==> src/rtl/float_div.sv <==
// Sequential IEEE-754 single-precision divider (vres = v1 / v2), restoring radix-2, fixed 28-cycle latency.
// Define FLOAT_DIV_RNE_EN for round-to-nearest-even; otherwise the quotient is truncated toward zero.
module float_div (
  input  logic        clk,
  input  logic        rst_n,
  input  logic        start,
  input  logic [31:0] v1,
  input  logic [31:0] v2,
  output logic [31:0] vres,
  output logic        busy,
  output logic        done
);

  // Handshake: start is accepted only in IDLE outside the done cycle; busy is high
  // from the cycle after acceptance until done, and done is a one-cycle pulse with vres valid.
  typedef enum logic [1:0] {IDLE, DIV, RND, DONE} state_t;

  state_t              state;
  state_t              state_d;
  logic [4:0]          cnt;
  logic                sign;
  logic                spec_hit;
  logic [31:0]         spec_val;
  logic [23:0]         m2_q;
  logic [24:0]         r_q;
  logic [25:0]         q_q;
  logic signed [9:0]   e_q;
  logic [31:0]         res_q;

  logic                accept;
  logic [7:0]          e1;
  logic [7:0]          e2;
  logic                z1, z2, i1, i2, n1, n2;
  logic [23:0]         m1;
  logic [23:0]         m2;

  assign accept = (state == IDLE) && start && !done;

  assign e1 = v1[30:23];
  assign e2 = v2[30:23];
  assign z1 = (e1 == 8'd0);
  assign z2 = (e2 == 8'd0);
  assign i1 = (e1 == 8'hFF) && (v1[22:0] == 23'd0);
  assign i2 = (e2 == 8'hFF) && (v2[22:0] == 23'd0);
  assign n1 = (e1 == 8'hFF) && (v1[22:0] != 23'd0);
  assign n2 = (e2 == 8'hFF) && (v2[22:0] != 23'd0);
  assign m1 = {!z1, v1[22:0]};
  assign m2 = {!z2, v2[22:0]};

  always_ff @(posedge clk or negedge rst_n) begin
    if (!rst_n) state <= IDLE;
    else        state <= state_d;
  end

  always_comb begin
    state_d = state;
    case (state)
      IDLE:    if (accept) state_d = DIV;
      DIV:     if (cnt == 5'd25) state_d = RND;
      RND:     state_d = DONE;
      DONE:    state_d = IDLE;
      default: state_d = IDLE;
    endcase
  end

  // Normalisation and rounding of the finished quotient, consumed in RND.
  logic [23:0]       mant;
  logic              guard;
  logic              sticky;
  logic              round_inc;
  logic signed [9:0] e_n;
  logic signed [9:0] e_r;
  logic [24:0]       mant_sum;
  logic [23:0]       mant_r;
  logic [31:0]       rounded;

  always_comb begin
    if (q_q[25]) begin
      mant   = q_q[25:2];
      guard  = q_q[1];
      sticky = q_q[0] | (|r_q);
      e_n    = e_q;
    end else begin
      mant   = q_q[24:1];
      guard  = q_q[0];
      sticky = |r_q;
      e_n    = e_q - 10'sd1;
    end
  end

`ifdef FLOAT_DIV_RNE_EN
  assign round_inc = guard & (sticky | mant[0]);
`else
  logic unused_round_bits;
  assign unused_round_bits = guard ^ sticky;
  assign round_inc = 1'b0;
`endif

  always_comb begin
    mant_sum = {1'b0, mant} + {24'd0, round_inc};
    mant_r   = mant_sum[23:0];
    e_r      = e_n;
    if (mant_sum[24]) begin
      mant_r = 24'h800000;
      e_r    = e_n + 10'sd1;
    end
    if (e_r >= 10'sd255)    rounded = {sign, 8'hFF, 23'd0};
    else if (e_r <= 10'sd0) rounded = {sign, 31'd0};
    else                    rounded = {sign, e_r[7:0], mant_r[22:0]};
  end

  always_ff @(posedge clk or negedge rst_n) begin
    if (!rst_n) begin
      cnt      <= 5'd0;
      sign     <= 1'b0;
      spec_hit <= 1'b0;
      spec_val <= 32'd0;
      m2_q     <= 24'd0;
      r_q      <= 25'd0;
      q_q      <= 26'd0;
      e_q      <= 10'sd0;
      res_q    <= 32'd0;
      vres     <= 32'd0;
      busy     <= 1'b0;
      done     <= 1'b0;
    end else begin
      done <= 1'b0;
      case (state)
        IDLE: begin
          if (accept) begin
            sign <= v1[31] ^ v2[31];
            m2_q <= m2;
            r_q  <= {1'b0, m1};
            q_q  <= 26'd0;
            cnt  <= 5'd0;
            e_q  <= signed'({2'b00, e1}) - signed'({2'b00, e2}) + 10'sd127;
            busy <= 1'b1;
            // Specials are decided now; the divider still runs for constant latency.
            if (n1 || n2 || (z1 && z2) || (i1 && i2)) begin
              spec_hit <= 1'b1;
              spec_val <= 32'h7FC00000;
            end else if ((!z1 && z2) || (i1 && !i2)) begin
              spec_hit <= 1'b1;
              spec_val <= {v1[31] ^ v2[31], 8'hFF, 23'd0};
            end else if (z1 || i2) begin
              spec_hit <= 1'b1;
              spec_val <= {v1[31] ^ v2[31], 31'd0};
            end else begin
              spec_hit <= 1'b0;
              spec_val <= 32'd0;
            end
          end
        end
        DIV: begin
          if (r_q >= {1'b0, m2_q}) begin
            r_q <= (r_q - {1'b0, m2_q}) << 1;
            q_q <= {q_q[24:0], 1'b1};
          end else begin
            r_q <= r_q << 1;
            q_q <= {q_q[24:0], 1'b0};
          end
          cnt <= cnt + 5'd1;
        end
        RND: begin
          res_q <= spec_hit ? spec_val : rounded;
        end
        DONE: begin
          vres <= res_q;
          done <= 1'b1;
          busy <= 1'b0;
        end
        default: ;
      endcase
    end
  end

endmodule

==> config.mk <==
export PLATFORM = asap7
export DESIGN_NAME = float_div
export DESIGN_NICKNAME = d
export VERILOG_FILES = /design/src/rtl/float_div.sv
export SDC_FILE = /design/constraint.sdc
export NUM_CORES = 1
export LEC_CHECK = 0
export BUFFER_PORTS_ARGS = -buffer_cell BUFx2_ASAP7_75t_R
export CORE_MARGIN = 1
export CORE_UTILIZATION = 64
export CORNER = TC
export CTS_CLUSTER_DIAMETER = 15
export DETAILED_ROUTE_END_ITERATION = 8
export HOLD_SLACK_MARGIN = 3.0
export PLACE_DENSITY = 0.89
export SLEW_MARGIN = 30
export SYNTH_ARGS = -nofsm -noshare
export SYNTH_HDL_FRONTEND = slang
export SYNTH_SLANG_ARGS = --single-unit
==> constraint.sdc <==
# times in ps, capacitances in fF
create_clock -name clk -period 980 [get_ports clk]
set_input_delay 98 -clock clk [delete_from_list [all_inputs] [get_ports clk]]
set_output_delay 98 -clock clk [all_outputs]
set_load 2 [all_outputs]
==> results of run 1 <==
-- stage by stage --
step	std cells	total power, W	hold slack [ps]	utilization [%]	worst slack, ps
after global placement	1304	0.00117	56.8	71.6	417
final	1346	0.00137	31.9	75.0	402
after floorplan	1138	0.00109	55.2	-	542
after CTS	1338	0.00136	31.0	74.3	413
after global routing	1346	0.00141	27.5	75.0	391
after detailed placement	1306	0.00118	57.6	71.8	420
-- cells by family (layout without fill, tap and decap cells) --
group	after synthesis	after routing	synth area share [%]
simple gates	253	253	16.0
fa+ha+maj	19	19	1.87
other cells	1	163	0.0302
xor+xnor	80	80	9.02
buf+inv	149	247	5.62
compound gates	311	311	24.7
flops	163	163	42.7
-- cell type report --
type / instances / area [µm²] / area share, %
multi-input combinational: 663 / 74.7 / 44.9
sequential: 163 / 61.8 / 37.1
timing repair buffer: 115 / 9.65 / 5.79
tie: 163 / 7.13 / 4.28
inverter: 100 / 4.42 / 2.65
clock buffer: 19 / 3.62 / 2.17
tap: 110 / 3.21 / 1.93
clock inverter: 13 / 2.04 / 1.23
-- cell usage after synthesis (3+ instances only) --
master       count
DFFASRHQNx1    163
AO32x1           6
OR4x1           13
XOR2x2          15
NAND2x1         48
INVx1           98
OA31x2           4
FAx1             3
AO21x1          94
AOI211x1         4
AO221x1         21
OR2x2            6
XNOR2x1         15
OAI22x1         50
XNOR2x2         50
OR5x1            8
BUFx3            5
OA211x2         20
MAJx2           16
OAI21x1         11
AOI21x1         12
AND3x1          40
OA21x2          75
OR3x1           18
AND4x1          11
NOR2x1          33
AND2x2          66
AO22x1           6
BUFx2           43
-- layout by cell type, fill, tap and decap left out, types with 4 or more instances in the layout --
master	n
TIEHIx1	163
OR4x1	13
AO221x1	21
AO32x1	6
NOR2x1	33
OR5x1	8
BUFx2	100
DFFASRHQNx1	163
BUFx6f	7
OAI21x1	11
OA211x2	20
AND3x1	40
BUFx10	17
XNOR2x2	50
NAND2x1	48
XOR2x2	15
AND2x2	66
OA31x2	4
OAI22x1	50
AO21x1	94
AOI211x1	4
OR2x2	6
AND4x1	11
XNOR2x1	15
OR3x1	18
MAJx2	16
BUFx3	4
INVx1	98
OA21x2	75
AO22x1	6
AOI21x1	12
-- power by group --
part	total [W]	switching, W	internal [W]
Sequential	0.000409	0.000102	0.000307
Clock	0.000170	0.0000857	0.0000843
Combinational	0.000793	0.000343	0.000449
Total	0.00137	0.000531	0.000840
-- metal layers --
| layer | part of all wire [%] | global-route usage, % | vias up |
|---|---|---|---|
| M6 | 0 | 0 | 0 |
| M2 | 34 | 28.2 | 5676 |
| M4 | 13 | 3.00 | 73 |
| M7 | 0 | 0 | - |
| M3 | 52 | 24.6 | 767 |
| M1 | - | - | 3709 |
| M5 | 2.0 | 2.34 | 0 |
-- worst max-delay path: stages, from the launching register on --
cell	delay, ps
DFFASRHQNx1	139
INVx1	76
NOR2x1	22
BUFx3	54
INVx1	71
OR4x1	85
BUFx6f	39
BUFx6f	26
OAI22x1	16
-- state kept, by name (all words and copies together), names as in the netlist --
name,flops
res_q,32
vres,32
q_q,26
r_q,25
m2_q,24
e_q,10
cnt,5
spec_val,3
state,2
busy,1
done,1
sign,1
spec_hit,1
-- worst paths after layout --
check,start,end,slack (ps),cells after the start
setup / recovery,state[0],res_q[20],402,8
hold / removal,v2[16],m2_q[16],32,2
setup reg to reg,state[0],res_q[20],402,8
hold reg to reg,q_q[0],q_q[1],55,1
max in group asynchronous,rst_n,r_q[2],794,2
min in group asynchronous,rst_n,m2_q[11],32,1
==> flow_metrics.tcl, run 1 <==
set metrics [dict create \
    drc 0 \
    syn_area_per_cell_um2 0.148 \
    nNetsFinal 1293 \
    first_global_vias 9246 \
    dp_hpwl_um 1960 \
    netlist-cell-type-count 47 \
    powerDensity_nw_per_um2 8230 \
    max_cap_viol_count 0 \
    max_freq_mhz 1730 \
    tightest_slew_ps 205 \
    viasPerCell 7.60 \
    cts_tree "built" \
    gp_congestion 0.581 \
    fillers 1056 \
    die_area_um2 290 \
    synth_area_um2 145 \
    h-tree-depth 4 \
    critical_path_peak_fanout 33 \
    fp.dieW_um 17.0 \
    root_buffer "BUFx4" \
    crit_arrival_ps 637 \
    status "completed" \
    postRouteAntennaNets 0 \
    cts_num_sinks 163 \
    grt_pass1_wl_um 4470 \
    post-route-min-period_ps 578 \
    drt-total-wl_um 2800 \
    cts_resized 0 \
    hold_viol 0 \
    cts_buffers 17 \
    cts_hold_buffers 0 \
    synth_warnings 1 \
    post_drt_wl_per_cell_um 2.08 \
    min_path_type "in -> reg" \
    skew_ps 6.28 \
    syn-instance-count 976 \
    syn_to_final_growth_pct 15.1 \
    dpl_cell_area_um2 159 \
    gr-total-overflow 0 \
    synth_top_area_share_pct 42.7 \
    slew_viol_final 0 \
    synth_seq_cells 163 \
    cp-end-kind "register" \
    crit_type "reg -> reg" \
    synthTopCellsByArea "DFFASRHQNx1 (43%), AO21x1 (5.7%), XNOR2x2 (5.5%)" \
    die_h_um 17.0 \
    num_rows 55 \
    ios 101 \
    wl_m4_um 353 \
    initial_utilization_pct 65.1 \
    crit_required_ps 1039 \
    ir_worst_vdd_v 0.00321 \
    finalCritPeriodShare_pct 59.0 \
    antennaDiodeCount 0 \
    clockBufferDepth 2 \
    core_um2 222 \
    fin_setup_tns_ps 0 \
    vias 10200 \
    leakagePower_nw 112 \
    wl_m2_um 938 \
    clkLatencyLatePin_ps 87 \
    drive_gt1_share_pct 33.4 \
    grt_usage_pct 11.8 \
    synth.yosys.seq_area_share_pct 42.7 \
    setup_violations 0 \
    grt_max_degree 105 \
    rsz0062_at_grt "no" \
    drt_iter0_drc 292 \
    io_buffers 100 \
    ys.flop_type "DFFASRHQNx1" \
    cts_setup_buffers 0 \
    start_kind "register" \
    m3_wirelength_um 1450 \
    yosys.area.top_type "DFFASRHQNx1" \
    async_flop_share_pct 100 \
    fin_area_um2 167 \
    max_slew_margin_pct 36.0 \
    first_pass_iters 4 \
    clk_pin_slew_ps 19 \
]
Note: power is estimated with default switching activity, not from simulation.
==> run 2: changes to the inputs <==
--- a/config.mk
+++ b/config.mk
@@ -7,12 +7,12 @@
 export LEC_CHECK = 0
 export BUFFER_PORTS_ARGS = -buffer_cell BUFx2_ASAP7_75t_R
 export CORE_MARGIN = 1
-export CORE_UTILIZATION = 64
+export CORE_UTILIZATION = 61
 export CORNER = TC
 export CTS_CLUSTER_DIAMETER = 15
 export DETAILED_ROUTE_END_ITERATION = 8
 export HOLD_SLACK_MARGIN = 3.0
-export PLACE_DENSITY = 0.89
+export PLACE_DENSITY = 0.85
 export SLEW_MARGIN = 30
 export SYNTH_ARGS = -nofsm -noshare
 export SYNTH_HDL_FRONTEND = slang
==> constraint.sdc (replaced) <==
# times in ps, capacitances in fF
create_clock -name clk -period 560 [get_ports clk]
set_input_delay 56 -clock clk [delete_from_list [all_inputs] [get_ports clk]]
set_output_delay 56 -clock clk [all_outputs]
set_load 2 [all_outputs]
==> run 2 against run 1 <==
Final cell count increased by 2.4%. Cell area increased by 2.2%. Critical path type unchanged. Largest cell class unchanged. Die area increased by 4.3%. Critical endpoint is now res_q[15].
==> flow_metrics.tcl, run 2 (same netlist as run 1, synthesis figures left out) <==
set metrics [dict create \
    die_area_um2 303 \
    root_buffer "BUFx4" \
    die_h_um 17.4 \
    fillers 1099 \
    leakagePower_nw 115 \
    min_path_type "in -> reg" \
    drt_iter0_drc 269 \
    cts_tree "built" \
    gp_congestion 0.582 \
    finalCritPeriodShare_pct 78.1 \
    slew_viol_final 0 \
    clk_pin_slew_ps 20 \
    clkLatencyLatePin_ps 87 \
    rsz0062_at_grt "no" \
    post_drt_wl_per_cell_um 2.04 \
    max_cap_viol_count 0 \
    drc 0 \
    fin_setup_tns_ps 0 \
    largest_registers "res_q x32, vres x32, q_q x26" \
    crit_type "reg -> reg" \
    viasPerCell 7.42 \
    h-tree-depth 4 \
    max_slew_margin_pct 35.0 \
    start_kind "register" \
    vias 10200 \
    critical_path_peak_fanout 23 \
    power_w 0.00241 \
    first_pass_iters 6 \
    cts_resized 0 \
    ir_worst_vdd_v 0.00504 \
    final_cell_mix "DFFASRHQNx1 (163), TIEHIx1 (163), BUFx2 (128)" \
    fp.dieW_um 17.4 \
    gr-total-overflow 0 \
    max_freq_mhz 2290 \
    powerDensity_nw_per_um2 14200 \
    cts_buffers 17 \
    grt_usage_pct 11.4 \
    cp-end-kind "register" \
    syn_to_final_growth_pct 17.7 \
    clockBufferDepth 2 \
    drt-total-wl_um 2810 \
    antennaDiodeCount 0 \
    skew_ps 6.57 \
    setup_violations 0 \
    postRouteAntennaNets 0 \
    post-route-min-period_ps 437 \
    grt_pass1_wl_um 4520 \
    first_global_vias 9201 \
    nNetsFinal 1323 \
    io_buffers 100 \
    hold_viol 0 \
    grt_max_degree 71 \
    status "completed" \
    crit_required_ps 619 \
    ios 101 \
    num_rows 56 \
    crit_arrival_ps 497 \
    drive_gt1_share_pct 35.0 \
    tightest_slew_ps 208 \
    cts_num_sinks 163 \
    dp_hpwl_um 1990 \
    initial_utilization_pct 62.4 \
    core_um2 232 \
]
## run 2: changes by cell type in the layout (fill, tap and decap cells not counted), moves of 2 or more
cell | before | now
BUFx2 | 100 | 128
BUFx6f | 7 | 4
CKINVDCx6p67 | 0 | 3
BUFx16f | 0 | 2
BUFx3 | 4 | 6
INVx4 | 3 | 1
## run 2: cell type report
| cell class | instances | area (µm²) | area share, % |
|---|---|---|---|
| clock buffers | 19 | 3.75 | 2.20 |
| clock inverters | 13 | 3.02 | 1.77 |
| inverters | 100 | 4.42 | 2.59 |
| multi-input cells | 663 | 74.7 | 43.9 |
| flip-flops and latches | 163 | 61.8 | 36.3 |
| well taps | 112 | 3.27 | 1.92 |
| tie cells | 163 | 7.13 | 4.19 |
| repair buffers | 145 | 12.2 | 7.15 |
## run 2: final timing paths
check                       endpoint  startpoint  slack [ps]  cells after the start
max                        res_q[15]      e_q[2]         123                     10
min                          r_q[15]      v1[15]           6                      3
max reg2reg                res_q[15]      e_q[2]         123                     10
min reg2reg                     busy        busy          56                      1
max in group asynchronous    q_q[23]       rst_n         393                      4
min in group asynchronous   m2_q[16]       rst_n          15                      3
## run 2: power by group
group | internal, W | switching [W] | total, W
Clock | 0.000156 | 0.000157 | 0.000313
Sequential | 0.000537 | 0.000173 | 0.000709
Combinational | 0.000790 | 0.000599 | 0.00139
Total | 0.00148 | 0.000930 | 0.00241
## run 2: through the flow
| stage | instances | util, % | hold slack (ps) | area (µm²) | setup slack (ps) |
|---|---|---|---|---|---|
| final | 1378 | 73.4 | 6.05 | 170 | 123 |
| after global routing | 1378 | 73.4 | 3.04 | 170 | 112 |
| after CTS | 1363 | 72.5 | 3.32 | 168 | 124 |
| after detailed placement | 1311 | 69.0 | 57.9 | 160 | 118 |
| after global placement | 1309 | 68.8 | 56.6 | 159 | 124 |
| after floorplan | 1138 | - | 34.8 | 152 | 158 |
## run 2: timing repair
item | in CTS | in global routing
setup buffers | 0 | 0
hold endpoints to repair | 35 | 14
hold buffers | 20 | 9
## run 2: metal layers
layer	GRT usage (%)	routed length, µm
M7	0	0
M6	0	0
M5	2.21	55
M4	2.93	324
M3	24.1	1470
M2	26.3	959
## run 2: worst max-delay path, stage by stage, from the launching register on
cell and delay [ps]:
DFFASRHQNx1 79, AND4x1 41, AND3x1 38, AND3x1 42
NAND2x1 13, OR3x1 36, OAI21x1 21, INVx1 15
OR4x1 41, BUFx3 43, OAI22x1 28
==> run 3: changes to the inputs <==
--- a/config.mk
+++ b/config.mk
@@ -7,12 +7,12 @@
 export LEC_CHECK = 0
 export BUFFER_PORTS_ARGS = -buffer_cell BUFx2_ASAP7_75t_R
 export CORE_MARGIN = 1
-export CORE_UTILIZATION = 61
+export CORE_UTILIZATION = 55
 export CORNER = TC
 export CTS_CLUSTER_DIAMETER = 15
 export DETAILED_ROUTE_END_ITERATION = 8
 export HOLD_SLACK_MARGIN = 3.0
-export PLACE_DENSITY = 0.85
+export PLACE_DENSITY = 0.81
 export SLEW_MARGIN = 30
 export SYNTH_ARGS = -nofsm -noshare
 export SYNTH_HDL_FRONTEND = slang
==> constraint.sdc (replaced) <==
# times in ps, capacitances in fF
create_clock -name clk -period 350 [get_ports clk]
set_input_delay 35 -clock clk [delete_from_list [all_inputs] [get_ports clk]]
set_output_delay 35 -clock clk [all_outputs]
set_load 2 [all_outputs]
==> run 3 against run 2 <==
The run now ends with setup timing unresolved. Die area grew 9.6%. Sequential share of layout area shrank 3.7 points. Register-to-register slack lost 180 ps. Largest power group unchanged. Highest routed layer is now M7.
==> flow_metrics.tcl, run 3 (same netlist as run 1, synthesis figures left out) <==
set metrics [dict create \
    status "finished, violations left" \
    violations "setup timing" \
    critical_path_peak_fanout 4 \
    skew_ps 6.87 \
    initial_utilization_pct 56.3 \
    postRouteAntennaNets 0 \
    m3_wirelength_um 1620 \
    leakagePower_nw 138 \
    utilization_pct 73.7 \
    syn_to_final_growth_pct 30.9 \
    grt_pass1_wl_um 5090 \
    fin_area_um2 189 \
    root_buffer "BUFx4" \
    drt-total-wl_um 3150 \
    wl_m4_um 405 \
    final_cell_mix "BUFx2 (189), DFFASRHQNx1 (163), TIEHIx1 (163)" \
    r2r_slack_ps -55 \
    post_drt_wl_per_cell_um 1.96 \
    ios 101 \
    max_freq_mhz 2470 \
    clkLatencyLatePin_ps 88 \
    slew_viol_final 0 \
    start_kind "register" \
    first_pass_iters 4 \
    ir_worst_vdd_v 0.00868 \
    h-tree-depth 4 \
    grt_usage_pct 11.8 \
    first_global_vias 10700 \
    wl_m2_um 1020 \
    powerDensity_nw_per_um2 23000 \
    max_cap_viol_count 0 \
    tightest_slew_ps 201 \
    antennaDiodeCount 0 \
    holdWs_ps 5.04 \
    post-route-min-period_ps 405 \
    largest_registers "res_q x32, vres x32, q_q x26" \
    fp.dieW_um 18.2 \
    core_um2 257 \
    die_h_um 18.2 \
    vias 11300 \
    fin_setup_tns_ps -1116 \
    setup_ws_ps -54.6 \
    clockBufferDepth 2 \
    grt_max_degree 67 \
    cts_num_sinks 163 \
    crit_type "reg -> reg" \
    num_rows 59 \
    nNetsFinal 1543 \
    viasPerCell 7.06 \
    dp_hpwl_um 2240 \
    final_common_cell "BUFx2" \
    finalCritPeriodShare_pct 116 \
    crit_required_ps 417 \
    drt_iter0_drc 281 \
    cp_slowest_stage_delay_ps 62 \
    drc 0 \
    cts_tree "built" \
    min_path_type "in -> reg" \
    gp_congestion 0.593 \
    crit_chain "INVx1 > AND2x2 > FAx1 > MAJx2 > MAJx2 > AO21x2 > AO211x2 > AO21x1 > AO21x1 > XOR2x2 > AND4x1 > OR3x1" \
    setup_violations 44 \
    crit_arrival_ps 472 \
    cts_buffers 17 \
    crit_slowest_cell "DFFASRHQNx1" \
    cp-end-kind "register" \
    clk_pin_slew_ps 18 \
    rsz0062_at_grt "yes" \
    io_buffers 100 \
    dpl_cell_area_um2 174 \
    die_area_um2 332 \
    power_w 0.00436 \
    drive_gt1_share_pct 45.3 \
    hold_viol 0 \
    max_slew_margin_pct 37.2 \
    gr-total-overflow 0 \
]
-- run 3: per-stage QoR --
| step | setup WS [ps] | cells |
|---|---|---|
| 6_report | -54.6 | 1604 |
| 5_1_grt | -60.4 | 1604 |
| 4_1_cts | -47.8 | 1592 |
| 3_5_place_dp | -51.1 | 1467 |
| 3_3_place_gp | -47.1 | 1467 |
| 2_1_floorplan | -41.0 | 1138 |
-- run 3: worst max-delay path: cells and delay by family, from the launching register on --
kind	cells	cell delay [ps]
fa+ha+maj	3	84
simple gates	3	74
buf+inv	1	16
compound gates	4	112
flops	1	62
xor+xnor	1	36
-- run 3: final cells by class --
type,instances,area (µm²)
tie cells,163,7.13
multi-input cells,664,75.6
inverters,100,4.53
flip-flops and latches,163,61.8
well taps,118,3.44
repair buffers,364,30.0
clock inverters,14,3.35
clock buffers,18,3.57
fillers,1132,67.8
-- run 3: worst paths after layout --
check                             start  cells after the start           end
setup reg to reg                m2_q[0]                     12       r_q[23]
hold reg to reg            spec_val[22]                      1  spec_val[22]
max in group asynchronous         rst_n                      5        e_q[0]
min in group asynchronous         rst_n                      5       r_q[13]
setup / recovery                m2_q[0]                     12       r_q[23]
hold / removal                   v1[22]                      4       r_q[22]
-- run 3: repair_timing --
item,CTS,global route
pin swaps,25,15
endpoints found under the setup margin,28,49
setup buffers,8,4
gates cloned,1,2
endpoints found under the hold margin,90,6
resized for setup,4,9
hold buffers,84,6
-- run 3: report_power, final --
| part | switching [W] | total, W | internal (W) |
|---|---|---|---|
| logic | 0.00115 | 0.00279 | 0.00164 |
| registers | 0.000204 | 0.00106 | 0.000857 |
| clock network | 0.000263 | 0.000509 | 0.000245 |
-- run 3: per-layer routing --
metal	GRT usage (%)	vias up	part of all wire, %
M2	26.2	6201	32
M5	2.65	2	3.1
M4	3.31	89	13
M3	25.4	827	52
M7	0	-	0.032
M1	-	4208	-
M6	0	2	0
